$ cat src/rtl/sync2_toggle_event_mux.sv
// Multi-channel toggle-to-pulse synchroniser with saturating per-channel event
// counters drained through a round-robin valid/ready stream. Optional macro: SYNC2_TOGGLE_EVT_OVF_EN.
module sync2_toggle_event_mux #(
  parameter int unsigned CHANNELS    = 4,
  parameter int unsigned SYNC_STAGES = 2,
  parameter int unsigned CNT_W       = 4,
  localparam int unsigned CHAN_W     = (CHANNELS > 1) ? $clog2(CHANNELS) : 1
) (
  input  logic                clk,
  input  logic                rst,
  input  logic [CHANNELS-1:0] toggle,
  output logic [CHANNELS-1:0] pulse,
  output logic [CHANNELS-1:0] out_toggle,
  output logic                evt_valid,
  input  logic                evt_ready,
  output logic [CHAN_W-1:0]   evt_chan,
  output logic [CNT_W-1:0]    evt_cnt,
  output logic [CHANNELS-1:0] ovf
);

  localparam logic [CNT_W-1:0]  CNT_MAX  = '1;
  localparam logic [CHAN_W-1:0] LAST_RST = CHAN_W'(CHANNELS - 1);

  typedef enum logic {EMPTY, FULL} state_t;

  state_t               state, state_nx;
  logic [CHANNELS-1:0]  sync_q [SYNC_STAGES];
  logic [CHANNELS-1:0]  s_toggle;
  logic [CNT_W-1:0]     pend [CHANNELS];
  logic [CHANNELS-1:0]  pend_nz;
  logic [CHAN_W-1:0]    last, last_nx;
  logic [CHAN_W-1:0]    cand, grant_idx;
  logic                 grant_found, load, grant_take;
  logic [CHAN_W-1:0]    chan_nx;
  logic [CNT_W-1:0]     cnt_nx;

  always_ff @(posedge clk or negedge rst) begin
    if (!rst) begin
      for (int unsigned s = 0; s < SYNC_STAGES; s++) sync_q[s] <= '0;
      out_toggle <= '0;
    end else begin
      sync_q[0] <= toggle;
      for (int unsigned s = 1; s < SYNC_STAGES; s++) sync_q[s] <= sync_q[s-1];
      out_toggle <= s_toggle;
    end
  end

  assign s_toggle = sync_q[SYNC_STAGES-1];
  assign pulse    = s_toggle ^ out_toggle;

  always_comb begin
    for (int unsigned i = 0; i < CHANNELS; i++) pend_nz[i] = (pend[i] != '0);
  end

  // Search starts one past the last grant and wraps, so every channel is visited once.
  always_comb begin
    grant_found = 1'b0;
    grant_idx   = last;
    cand        = '0;
    for (int unsigned k = 1; k <= CHANNELS; k++) begin
      cand = CHAN_W'((32'(last) + k) % CHANNELS);
      if (!grant_found && pend_nz[cand]) begin
        grant_found = 1'b1;
        grant_idx   = cand;
      end
    end
  end

  assign load       = (state == EMPTY) || evt_ready;
  assign grant_take = load && grant_found;

  always_comb begin
    state_nx = state;
    chan_nx  = evt_chan;
    cnt_nx   = evt_cnt;
    last_nx  = last;
    if (load) begin
      if (grant_found) begin
        state_nx = FULL;
        chan_nx  = grant_idx;
        cnt_nx   = pend[grant_idx];
        last_nx  = grant_idx;
      end else begin
        state_nx = EMPTY;
      end
    end
  end

  always_ff @(posedge clk or negedge rst) begin
    if (!rst) begin
      state    <= EMPTY;
      evt_chan <= '0;
      evt_cnt  <= '0;
      last     <= LAST_RST;
    end else begin
      state    <= state_nx;
      evt_chan <= chan_nx;
      evt_cnt  <= cnt_nx;
      last     <= last_nx;
    end
  end

  assign evt_valid = (state == FULL);

  // A pulse landing on the granted channel restarts its count at 1 rather than 0.
  always_ff @(posedge clk or negedge rst) begin
    if (!rst) begin
      for (int unsigned i = 0; i < CHANNELS; i++) pend[i] <= '0;
    end else begin
      for (int unsigned i = 0; i < CHANNELS; i++) begin
        if (grant_take && (grant_idx == CHAN_W'(i))) begin
          pend[i] <= pulse[i] ? CNT_W'(1) : '0;
        end else if (pulse[i] && (pend[i] != CNT_MAX)) begin
          pend[i] <= pend[i] + CNT_W'(1);
        end
      end
    end
  end

`ifdef SYNC2_TOGGLE_EVT_OVF_EN
  // A saturated channel being granted this cycle loses nothing, so it does not flag.
  always_ff @(posedge clk or negedge rst) begin
    if (!rst) begin
      ovf <= '0;
    end else begin
      for (int unsigned i = 0; i < CHANNELS; i++) begin
        if (pulse[i] && (pend[i] == CNT_MAX) &&
            !(grant_take && (grant_idx == CHAN_W'(i)))) begin
          ovf[i] <= 1'b1;
        end
      end
    end
  end
`else
  assign ovf = '0;
`endif

endmodule

$ cat config.mk
export PLATFORM = asap7
export DESIGN_NAME = sync2_toggle_event_mux
export DESIGN_NICKNAME = d
export VERILOG_FILES = /design/src/rtl/sync2_toggle_event_mux.sv
export SDC_FILE = /design/constraint.sdc
export NUM_CORES = 1
export LEC_CHECK = 0
export BUFFER_PORTS_ARGS = -buffer_cell BUFx2_ASAP7_75t_R
export CORE_MARGIN = 2.5
export CORE_UTILIZATION = 45
export CORNER = BC
export CTS_CLUSTER_DIAMETER = 5
export CTS_CLUSTER_SIZE = 20
export DETAILED_ROUTE_END_ITERATION = 10
export GPL_TIMING_DRIVEN = 0
export PLACE_DENSITY = 0.66
export SLEW_MARGIN = 20
export SYNTH_ARGS = -nofsm -noshare
export SYNTH_HDL_FRONTEND = slang
export SYNTH_SLANG_ARGS = --single-unit
$ cat constraint.sdc
# times in ps, capacitances in fF
create_clock -name clk -period 240 [get_ports clk]
set_input_delay 36 -clock clk [delete_from_list [all_inputs] [get_ports clk]]
set_output_delay 36 -clock clk [all_outputs]
set_load 0.5 [all_outputs]
==> results of run 1 <==
[logic make-up after synthesis]
kind of cell	after synthesis
xor gates and xnor gates	4
buffers and inverters	54
and+or+nand+nor	67
other	2
DFF	37
AOI/OAI and AO/OA	47
[cells in the final DEF (no fill, tap or decap), types with 4 or more instances in the layout]
| master | Yosys | layout |
|---|---|---|
| AO21x1 | 8 | 8 |
| INVx1 | 36 | 36 |
| DFFASRHQNx1 | 37 | 37 |
| OA211x2 | 7 | 7 |
| TIELOx1 | 1 | 4 |
| OAI21x1 | 6 | 6 |
| AND3x1 | 4 | 4 |
| BUFx3 | 6 | 10 |
| BUFx6f | 4 | 4 |
| AND3x2 | 4 | 4 |
| BUFx2 | 8 | 39 |
| AND2x2 | 7 | 7 |
| AOI21x1 | 6 | 6 |
| OR3x1 | 11 | 11 |
| OR4x1 | 4 | 4 |
| NAND2x1 | 18 | 17 |
| TIEHIx1 | 1 | 37 |
| NOR2x1 | 8 | 8 |
[power groups by stage]
stage	Clock (mW)	Combinational (mW)	Sequential, mW
detailed placement	0	0.778	0.410
finish	0.134	0.805	0.399
floorplan	0	0.690	0.402
CTS	0.138	0.782	0.403
global placement	0	0.773	0.408
global route	0.145	0.845	0.404
[metrics by stage]
| stage | cells | setup WS, ps | utilization | hold slack [ps] | area [um2] |
|---|---|---|---|---|---|
| after CTS | 342 | 0.361 | 0.570 | 2.93 | 36.4 |
| after floorplan | 250 | 20.5 | - | 10.2 | 32.1 |
| after detailed placement | 329 | 5.07 | 0.554 | 31.3 | 35.4 |
| after global placement | 329 | 5.61 | 0.554 | 30.9 | 35.4 |
| final | 346 | 6.28 | 0.577 | 4.07 | 36.9 |
| after global routing | 346 | 0.311 | 0.577 | 1.83 | 36.9 |
[cells in the mapped netlist, types with 4 or more instances]
| master | instances |
|---|---|
| AND3x2 | 4 |
| AND3x1 | 4 |
| OR3x1 | 11 |
| AOI21x1 | 6 |
| NOR2x1 | 8 |
| NAND2x1 | 18 |
| BUFx3 | 6 |
| BUFx2 | 8 |
| DFFASRHQNx1 | 37 |
| AND4x1 | 5 |
| OA211x2 | 7 |
| OAI21x1 | 6 |
| AO21x1 | 8 |
| AND2x2 | 7 |
| OR4x1 | 4 |
| BUFx6f | 4 |
| INVx1 | 36 |
[worst max-delay path, stage by stage, from the launching register on]
cell,delay [ps]
DFFASRHQNx1,59
AND4x2,38
AND4x2,33
NOR2x1,19
AND3x1,19
BUFx6f,16
NAND2x1,11
AND3x2,22
[sequential cells by signal (all words and copies together) (netlist names)]
register / count
pend: 16
last: 2
out_toggle: 4
s_toggle: 4
evt_cnt: 4
sync_q: 4
evt_chan: 2
evt_valid: 1
[final cells by class]
cell class | count | share of cell area
Clock inverter | 2 | 0.00435
Tie cell | 41 | 0.0487
Multi-Input combinational cell | 118 | 0.356
Buffer | 18 | 0.0459
Timing Repair Buffer | 30 | 0.0609
Tap cell | 58 | 0.0459
Sequential cell | 37 | 0.381
Inverter | 36 | 0.0427
Clock buffer | 6 | 0.0146
[layer usage]
metal | up-vias | GRT usage | share of wire
M1 | 801 | - | -
M2 | 1055 | 0.0799 | 0.41
M3 | 83 | 0.0720 | 0.48
M4 | 19 | 0.0170 | 0.085
M5 | 0 | 0.00822 | 0.019
M6 | 0 | 0 | 0
M7 | - | 0 | 0
[worst min path at each step]
stage | from | to | depth (start not counted)
finish | toggle[3] | sync_q[7] | 2
global route | toggle[0] | sync_q[4] | 2
CTS | toggle[3] | sync_q[7] | 2
detailed placement | sync_q[5] | s_toggle[1] | 1
global placement | sync_q[6] | s_toggle[2] | 1
floorplan | rst | last[0] | 0
[repair_timing]
item	in CTS	in global routing
hold buffers	5	0
endpoints found under the hold margin	5	0
gates resized for setup	0	3
setup buffers	0	4
setup endpoints to repair	0	7
==> results.cfg, run 1 <==
[timing]
fin_tns_setup_ps = 0
timing.final.hold_violations = 0
rsz0062_at_grt = no
clock.fmax_ghz = 4.28
tightest_slew_ps = 130
slew-limit-headroom = 0.592
post-route-min-period_ps = 234
finClkSkew_ps = 3.90
final-setup-viol-count = 0
maxSlewViolCount = 0
fin_crit_sh = 0.974

[layout]
antenna_cells = 0
fin_nets = 294
syn_to_final_growth_pct = 21.1
multiInputGateArea_um2 = 13.1
register_area_um2 = 14.0
drive_gt1_frac = 0.333
fillers = 360

[critical_path]
path_max_fanout = 8
startpoint = pend[8]
worst_r2r_endpoint = pend[6]
cp.required_ps = 267
endpoint_kind = flop
reg2reg_depth = 7
r2r_start = pend[8]
reg2reg_slack_ps = 6
critPathCapture = pend[6]
cp.arrival_ps = 261
worstSetupStartpointType = flop
crit_type = reg -> reg

[global_route]
grt_first_pass_wirelength_um = 856
gr-usage-all-layers = 0.0365
grt_start_max_net_pins = 38
grt.overflow.total = 0
first_global_vias = 1823

[route]
wl_m2_um = 210
avgViaCountPerCell = 5.66
antenna_left = 0
drtIter0Drc = 46
drt-pass1-iter-count = 3
wirelength_um = 516
dr_wl_m4_um = 44
wl_per_cell_um = 1.49
m3WireLength_um = 250
drc = 0
vias = 1958

[floorplan]
row_count = 29
die_y_um = 13.2
start_util = 0.477
core_area_um2 = 63.8
die_x_um = 13.2
dieArea_um2 = 175
io_pins = 26

[pwr]
p_int_uw = 778
pwr-share-seq = 0.298
p_per_area_nw_per_um2 = 36300
power_switching_uw = 560
ir_drop_mv = 8.48
p_leak_nw = 17.0
p_comb_frac = 0.602
p_clk_frac = 0.100
total_power_mw = 1.34
swShare = 0.418

[clock_tree]
cts.clk_slew.worst_paths_ps = 27
worstSkewPairLatency_ps = 40
cts_made_buffers = 5
numClockSinks = 37
clock-root-buffer = BUFx2
cts_tree = built
ctsLongestPathBuffers = 2
htreeDepth = 2

[yosys]
synthSimpleGateAreaFrac = 0.202
syn_inst = 211
yosysSeqAreaShare = 0.461
synth_comb_area_leader = compound AO/OA/AOI/OAI gates
ys_types = 35
synth_fa_ha_area_frac = 0
syn_area_um2 = 30.4
asyncSetResetFlopFracSynth = 1.00
synth_flop_cell = DFFASRHQNx1
ys_seq_elements = 37
avgSynthCellArea_um2 = 0.144
synth_top_area_frac = 0.461
yosys-top-cells-area = DFFASRHQNx1, INVx1, NAND2x1
synth_xor_area_frac = 0.0211
synth_largest_area_cell = DFFASRHQNx1
synth_compound_area_frac = 0.206
yosysWarnings = 1

[outcome]
status = completed

[place]
dp_hpwl_um = 387
port_buffers = 21
gp_congestion = 0.530

[flow_run]
drv_cap = 0

[worst_hold_path]
hold_class = in -> reg
(Power assumes the default switching activity.)
==> run 2, diff against run 1 <==
PLACE_DENSITY = 0.78   (was 0.66)
==> results.cfg, run 2 (synthesis results as in run 1) <==
[pwr]
pwr-share-seq = 0.275
p_int_uw = 853
p_leak_nw = 17.9
power_switching_uw = 564
ir_drop_mv = 7.13
p_comb_frac = 0.604
swShare = 0.398
p_per_area_nw_per_um2 = 37400
p_clk_frac = 0.121

[global_route]
grt.overflow.total = 0
first_global_vias = 1831
gr-usage-all-layers = 0.0378
grt_first_pass_wirelength_um = 889
grt_start_max_net_pins = 38

[route]
wl_m2_um = 215
antenna_left = 0
wl_per_cell_um = 1.50
drc = 0
m3WireLength_um = 255
drtIter0Drc = 49
dr_wl_m4_um = 48
avgViaCountPerCell = 5.74
wirelength_um = 533
drt-pass1-iter-count = 3
vias = 2036

[layout]
largest_reg_flops = 16
layout_common_cells = BUFx2, DFFASRHQNx1, TIEHIx1
syn_to_final_growth_pct = 24.5
fillers = 364
top_register = pend
antenna_cells = 0
multiInputGateArea_um2 = 13.1
register_area_um2 = 14.0
fin_nets = 303
drive_gt1_frac = 0.354
final_core_util = 0.594
layout_commonest_cell = BUFx2

[critical_path]
endpoint_kind = flop
cp.arrival_ps = 260
worstSetupStartpointType = flop
r2r_start = pend[0]
path_max_fanout = 8
worst_r2r_endpoint = pend[14]
cp.required_ps = 266
reg2reg_slack_ps = 6
crit_type = reg -> reg
reg2reg_depth = 9

[clock_tree]
clock-root-buffer = BUFx2
cts.clk_slew.worst_paths_ps = 26
numClockSinks = 37
htreeDepth = 2
cts_made_buffers = 5
ctsLongestPathBuffers = 2
worstSkewPairLatency_ps = 39
cts_tree = built

[worst_hold_path]
hold_class = in -> reg
min_to = sync_q[5]
min_from = toggle[1]
holdPathStages = 2

[timing]
setup_ws_ps = 5.94
post-route-min-period_ps = 234
slew-limit-headroom = 0.599
timing.final.hold_violations = 0
finClkSkew_ps = 3.75
final-setup-viol-count = 0
maxSlewViolCount = 0
tightest_slew_ps = 128
clock.fmax_ghz = 4.27
fin_crit_sh = 0.975

[place]
gp_congestion = 0.541
dp_hpwl_um = 387
port_buffers = 21
dpl_worst_slack_ps = 3.93

[outcome]
status = completed

[floorplan]
io_pins = 26
core_area_um2 = 63.8
start_util = 0.477
die_x_um = 13.2
row_count = 29
dieArea_um2 = 175
die_y_um = 13.2

[flow_run]
drv_cap = 0
==> run 2: cell count changes in the layout (fill, tap and decap cells not counted), sizes merged <==
cell,before,now
BUF,54,65
INV,38,36
==> run 2: what timing repair did <==
action                                  CTS  global route
resized for setup                         0             3
setup buffers                             2            11
hold endpoints to repair                  5             0
gates cloned                              0             0
endpoints found under the setup margin    4             5
pin swaps                                 0             1
hold buffers                              5             0
==> run 2: worst max-delay path by stage <==
stage,start,to,slack (ps),depth (start not counted)
final,pend[0],pend[14],6,9
after global placement,pend[8],pend[13],5,7
after global routing,pend[0],pend[5],-1,9
after floorplan,pend[0],pend[6],20,9
after CTS,pend[10],pend[14],0.3,8
after detailed placement,pend[8],pend[14],4,7
==> run 2: through the flow <==
| step | power [mW] | hold slack (ps) | std cells | TNS, ps | cell area (um2) |
|---|---|---|---|---|---|
| 6_report | 1.42 | 5.07 | 355 | 0 | 37.9 |
| 5_1_grt | 1.48 | 2.11 | 355 | -1.71 | 37.9 |
| 4_1_cts | 1.37 | 3.91 | 344 | 0 | 36.8 |
| 3_5_place_dp | 1.19 | 31.3 | 329 | 0 | 35.4 |
| 3_3_place_gp | 1.18 | 30.9 | 329 | 0 | 35.4 |
| 2_1_floorplan | 1.09 | 10.2 | 250 | 0 | 32.1 |
==> run 2: metal layers <==
metal,up-vias,share of wire,global-route usage
M1,819,-,-
M2,1098,0.40,0.0865
M3,99,0.48,0.0695
M4,20,0.090,0.0186
M5,0,0.024,0.0105
M6,0,0,0
M7,-,0,0
==> run 2: power groups by stage <==
stage	combinational [mW]	sequential, mW	clock (mW)
CTS	0.799	0.395	0.173
finish	0.856	0.390	0.171
detailed placement	0.778	0.410	0
global placement	0.768	0.409	0
floorplan	0.690	0.402	0
global route	0.898	0.396	0.181
==> run 2: layout make-up <==
| cell class | count | share of cell area |
|---|---|---|
| clock buffer | 8 | 0.0250 |
| inverter | 36 | 0.0416 |
| multi-input combinational | 118 | 0.347 |
| tie | 41 | 0.0473 |
| buffer | 18 | 0.0446 |
| tap | 58 | 0.0446 |
| sequential | 37 | 0.370 |
| timing repair buffer | 39 | 0.0800 |
==> run 2: worst max-delay path, stage by stage (launching register included) <==
cell and delay [ps]:
DFFASRHQNx1 45, BUFx6f 17, AND4x2 17, OR3x2 29
OA211x2 30, BUFx6f 15, AND3x1 14, BUFx6f 16
NAND2x1 12, AND3x2 22
==> run 3, diff against run 2 <==
CELL_PAD_IN_SITES_DETAIL_PLACEMENT = 2   (was not set)
CELL_PAD_IN_SITES_GLOBAL_PLACEMENT = 2   (was not set)
CORE_UTILIZATION = 40   (was 45)
PLACE_DENSITY = 0.93   (was 0.78)
==> results.cfg, run 3 (synthesis results as in run 1) <==
[floorplan]
io_pins = 26
die_x_um = 13.7
core_area_um2 = 72.3
die_y_um = 13.7
row_count = 31
dieArea_um2 = 188
start_util = 0.421

[timing]
timing.final.hold_violations = 0
finClkSkew_ps = 3.89
slew-limit-headroom = 0.593
tightest_slew_ps = 130
clock.fmax_ghz = 4.25
setup_ws_ps = 4.92
fin_crit_sh = 0.980
maxSlewViolCount = 0
post-route-min-period_ps = 235
final-setup-viol-count = 0

[global_route]
first_global_vias = 1996
gr-usage-all-layers = 0.0398
grt_start_max_net_pins = 38
grt.overflow.total = 0
grt_first_pass_wirelength_um = 999

[critical_path]
endpoint_kind = flop
cp.required_ps = 267
cp.arrival_ps = 262
worstSetupStartpointType = flop
crit_type = reg -> reg
path_max_fanout = 8
reg2reg_slack_ps = 5

[clock_tree]
cts_made_buffers = 5
numClockSinks = 37
htreeDepth = 2
clock-root-buffer = BUFx2
worstSkewPairLatency_ps = 40
cts_tree = built
ctsLongestPathBuffers = 2
cts.clk_slew.worst_paths_ps = 26

[pwr]
p_int_uw = 851
pwr-share-seq = 0.272
p_clk_frac = 0.120
power_switching_uw = 585
p_leak_nw = 17.9
p_comb_frac = 0.608
swShare = 0.408
total_power_mw = 1.44
p_per_area_nw_per_um2 = 37800
ir_drop_mv = 7.29

[route]
vias = 2063
drt-pass1-iter-count = 2
wl_m2_um = 259
avgViaCountPerCell = 5.76
wirelength_um = 643
top_layer = M5
drc = 0
antenna_left = 0
m3WireLength_um = 319
dr_wl_m4_um = 44
drtIter0Drc = 52
wl_per_cell_um = 1.80

[layout]
fillers = 501
register_area_um2 = 14.0
layout_commonest_cell = BUFx2
top_register = pend
antenna_cells = 0
multiInputGateArea_um2 = 13.2
drive_gt1_frac = 0.355
largest_reg_flops = 16
syn_to_final_growth_pct = 24.8
fin_nets = 302
final_core_util = 0.525
layout_common_cells = BUFx2, DFFASRHQNx1, TIEHIx1

[worst_hold_path]
hold_class = in -> reg

[place]
dp_hpwl_um = 440
gp_congestion = 0.525
port_buffers = 21
dpl_worst_slack_ps = 1.79

[flow_run]
drv_cap = 0

[outcome]
status = completed
-- run 3: path summary, 6_finish.rpt --
path,end,cells after the start,startpoint
setup / recovery,pend[5],9,pend[0]
hold / removal,sync_q[4],2,toggle[0]
setup reg to reg,pend[5],9,pend[0]
hold reg to reg,s_toggle[1],1,sync_q[5]
max in group asynchronous,last[0],1,rst
min in group asynchronous,pend[8],1,rst
-- run 3: final cells by class --
type                            count  share of cell area
Buffer                             18              0.0445
Tap cell                           62              0.0476
Multi-Input combinational cell    118               0.347
Clock buffer                        8              0.0250
Sequential cell                    37               0.369
Timing Repair Buffer               38              0.0775
Inverter                           36              0.0415
Tie cell                           41              0.0472
-- run 3: routing by layer --
| layer | global-route usage | vias to the layer above |
|---|---|---|
| M6 | 0 | 0 |
| M2 | 0.0855 | 1152 |
| M4 | 0.0173 | 24 |
| M1 | - | 817 |
| M7 | 0 | - |
| M5 | 0.0126 | 0 |
| M3 | 0.0779 | 70 |
-- run 3: what timing repair did --
action                                 4_1_cts  5_1_grt
endpoints found under the hold margin        5        0
resized for setup                            0        4
setup buffers                                2       10
setup endpoints to repair                    4        8
pin swaps                                    0        1
hold buffers                                 5        0
-- run 3: through the flow --
step,TNS [ps],instances,hold slack [ps],area [um2]
floorplan,0,250,10.2,32.1
global placement,0,333,30.9,35.5
CTS,0,348,3.37,37.0
global route,-7.31,358,1.65,38.0
detailed placement,0,333,31.3,35.5
finish,0,358,4.51,38.0
-- run 3: power groups by stage --
stage / Clock (mW) / Combinational [mW] / Sequential (mW)
detailed placement: 0 / 0.785 / 0.411
floorplan: 0 / 0.690 / 0.402
global placement: 0 / 0.773 / 0.409
finish: 0.172 / 0.874 / 0.391
CTS: 0.174 / 0.811 / 0.395
global route: 0.181 / 0.916 / 0.397
-- run 3: worst max-delay path, stage by stage (launching register included) --
cell	delay [ps]
DFFASRHQNx1	46
BUFx6f	17
AND4x2	17
OR3x2	29
OA211x2	30
BUFx6f	15
AND3x1	14
BUFx6f	16
NAND2x1	12
AND3x2	22
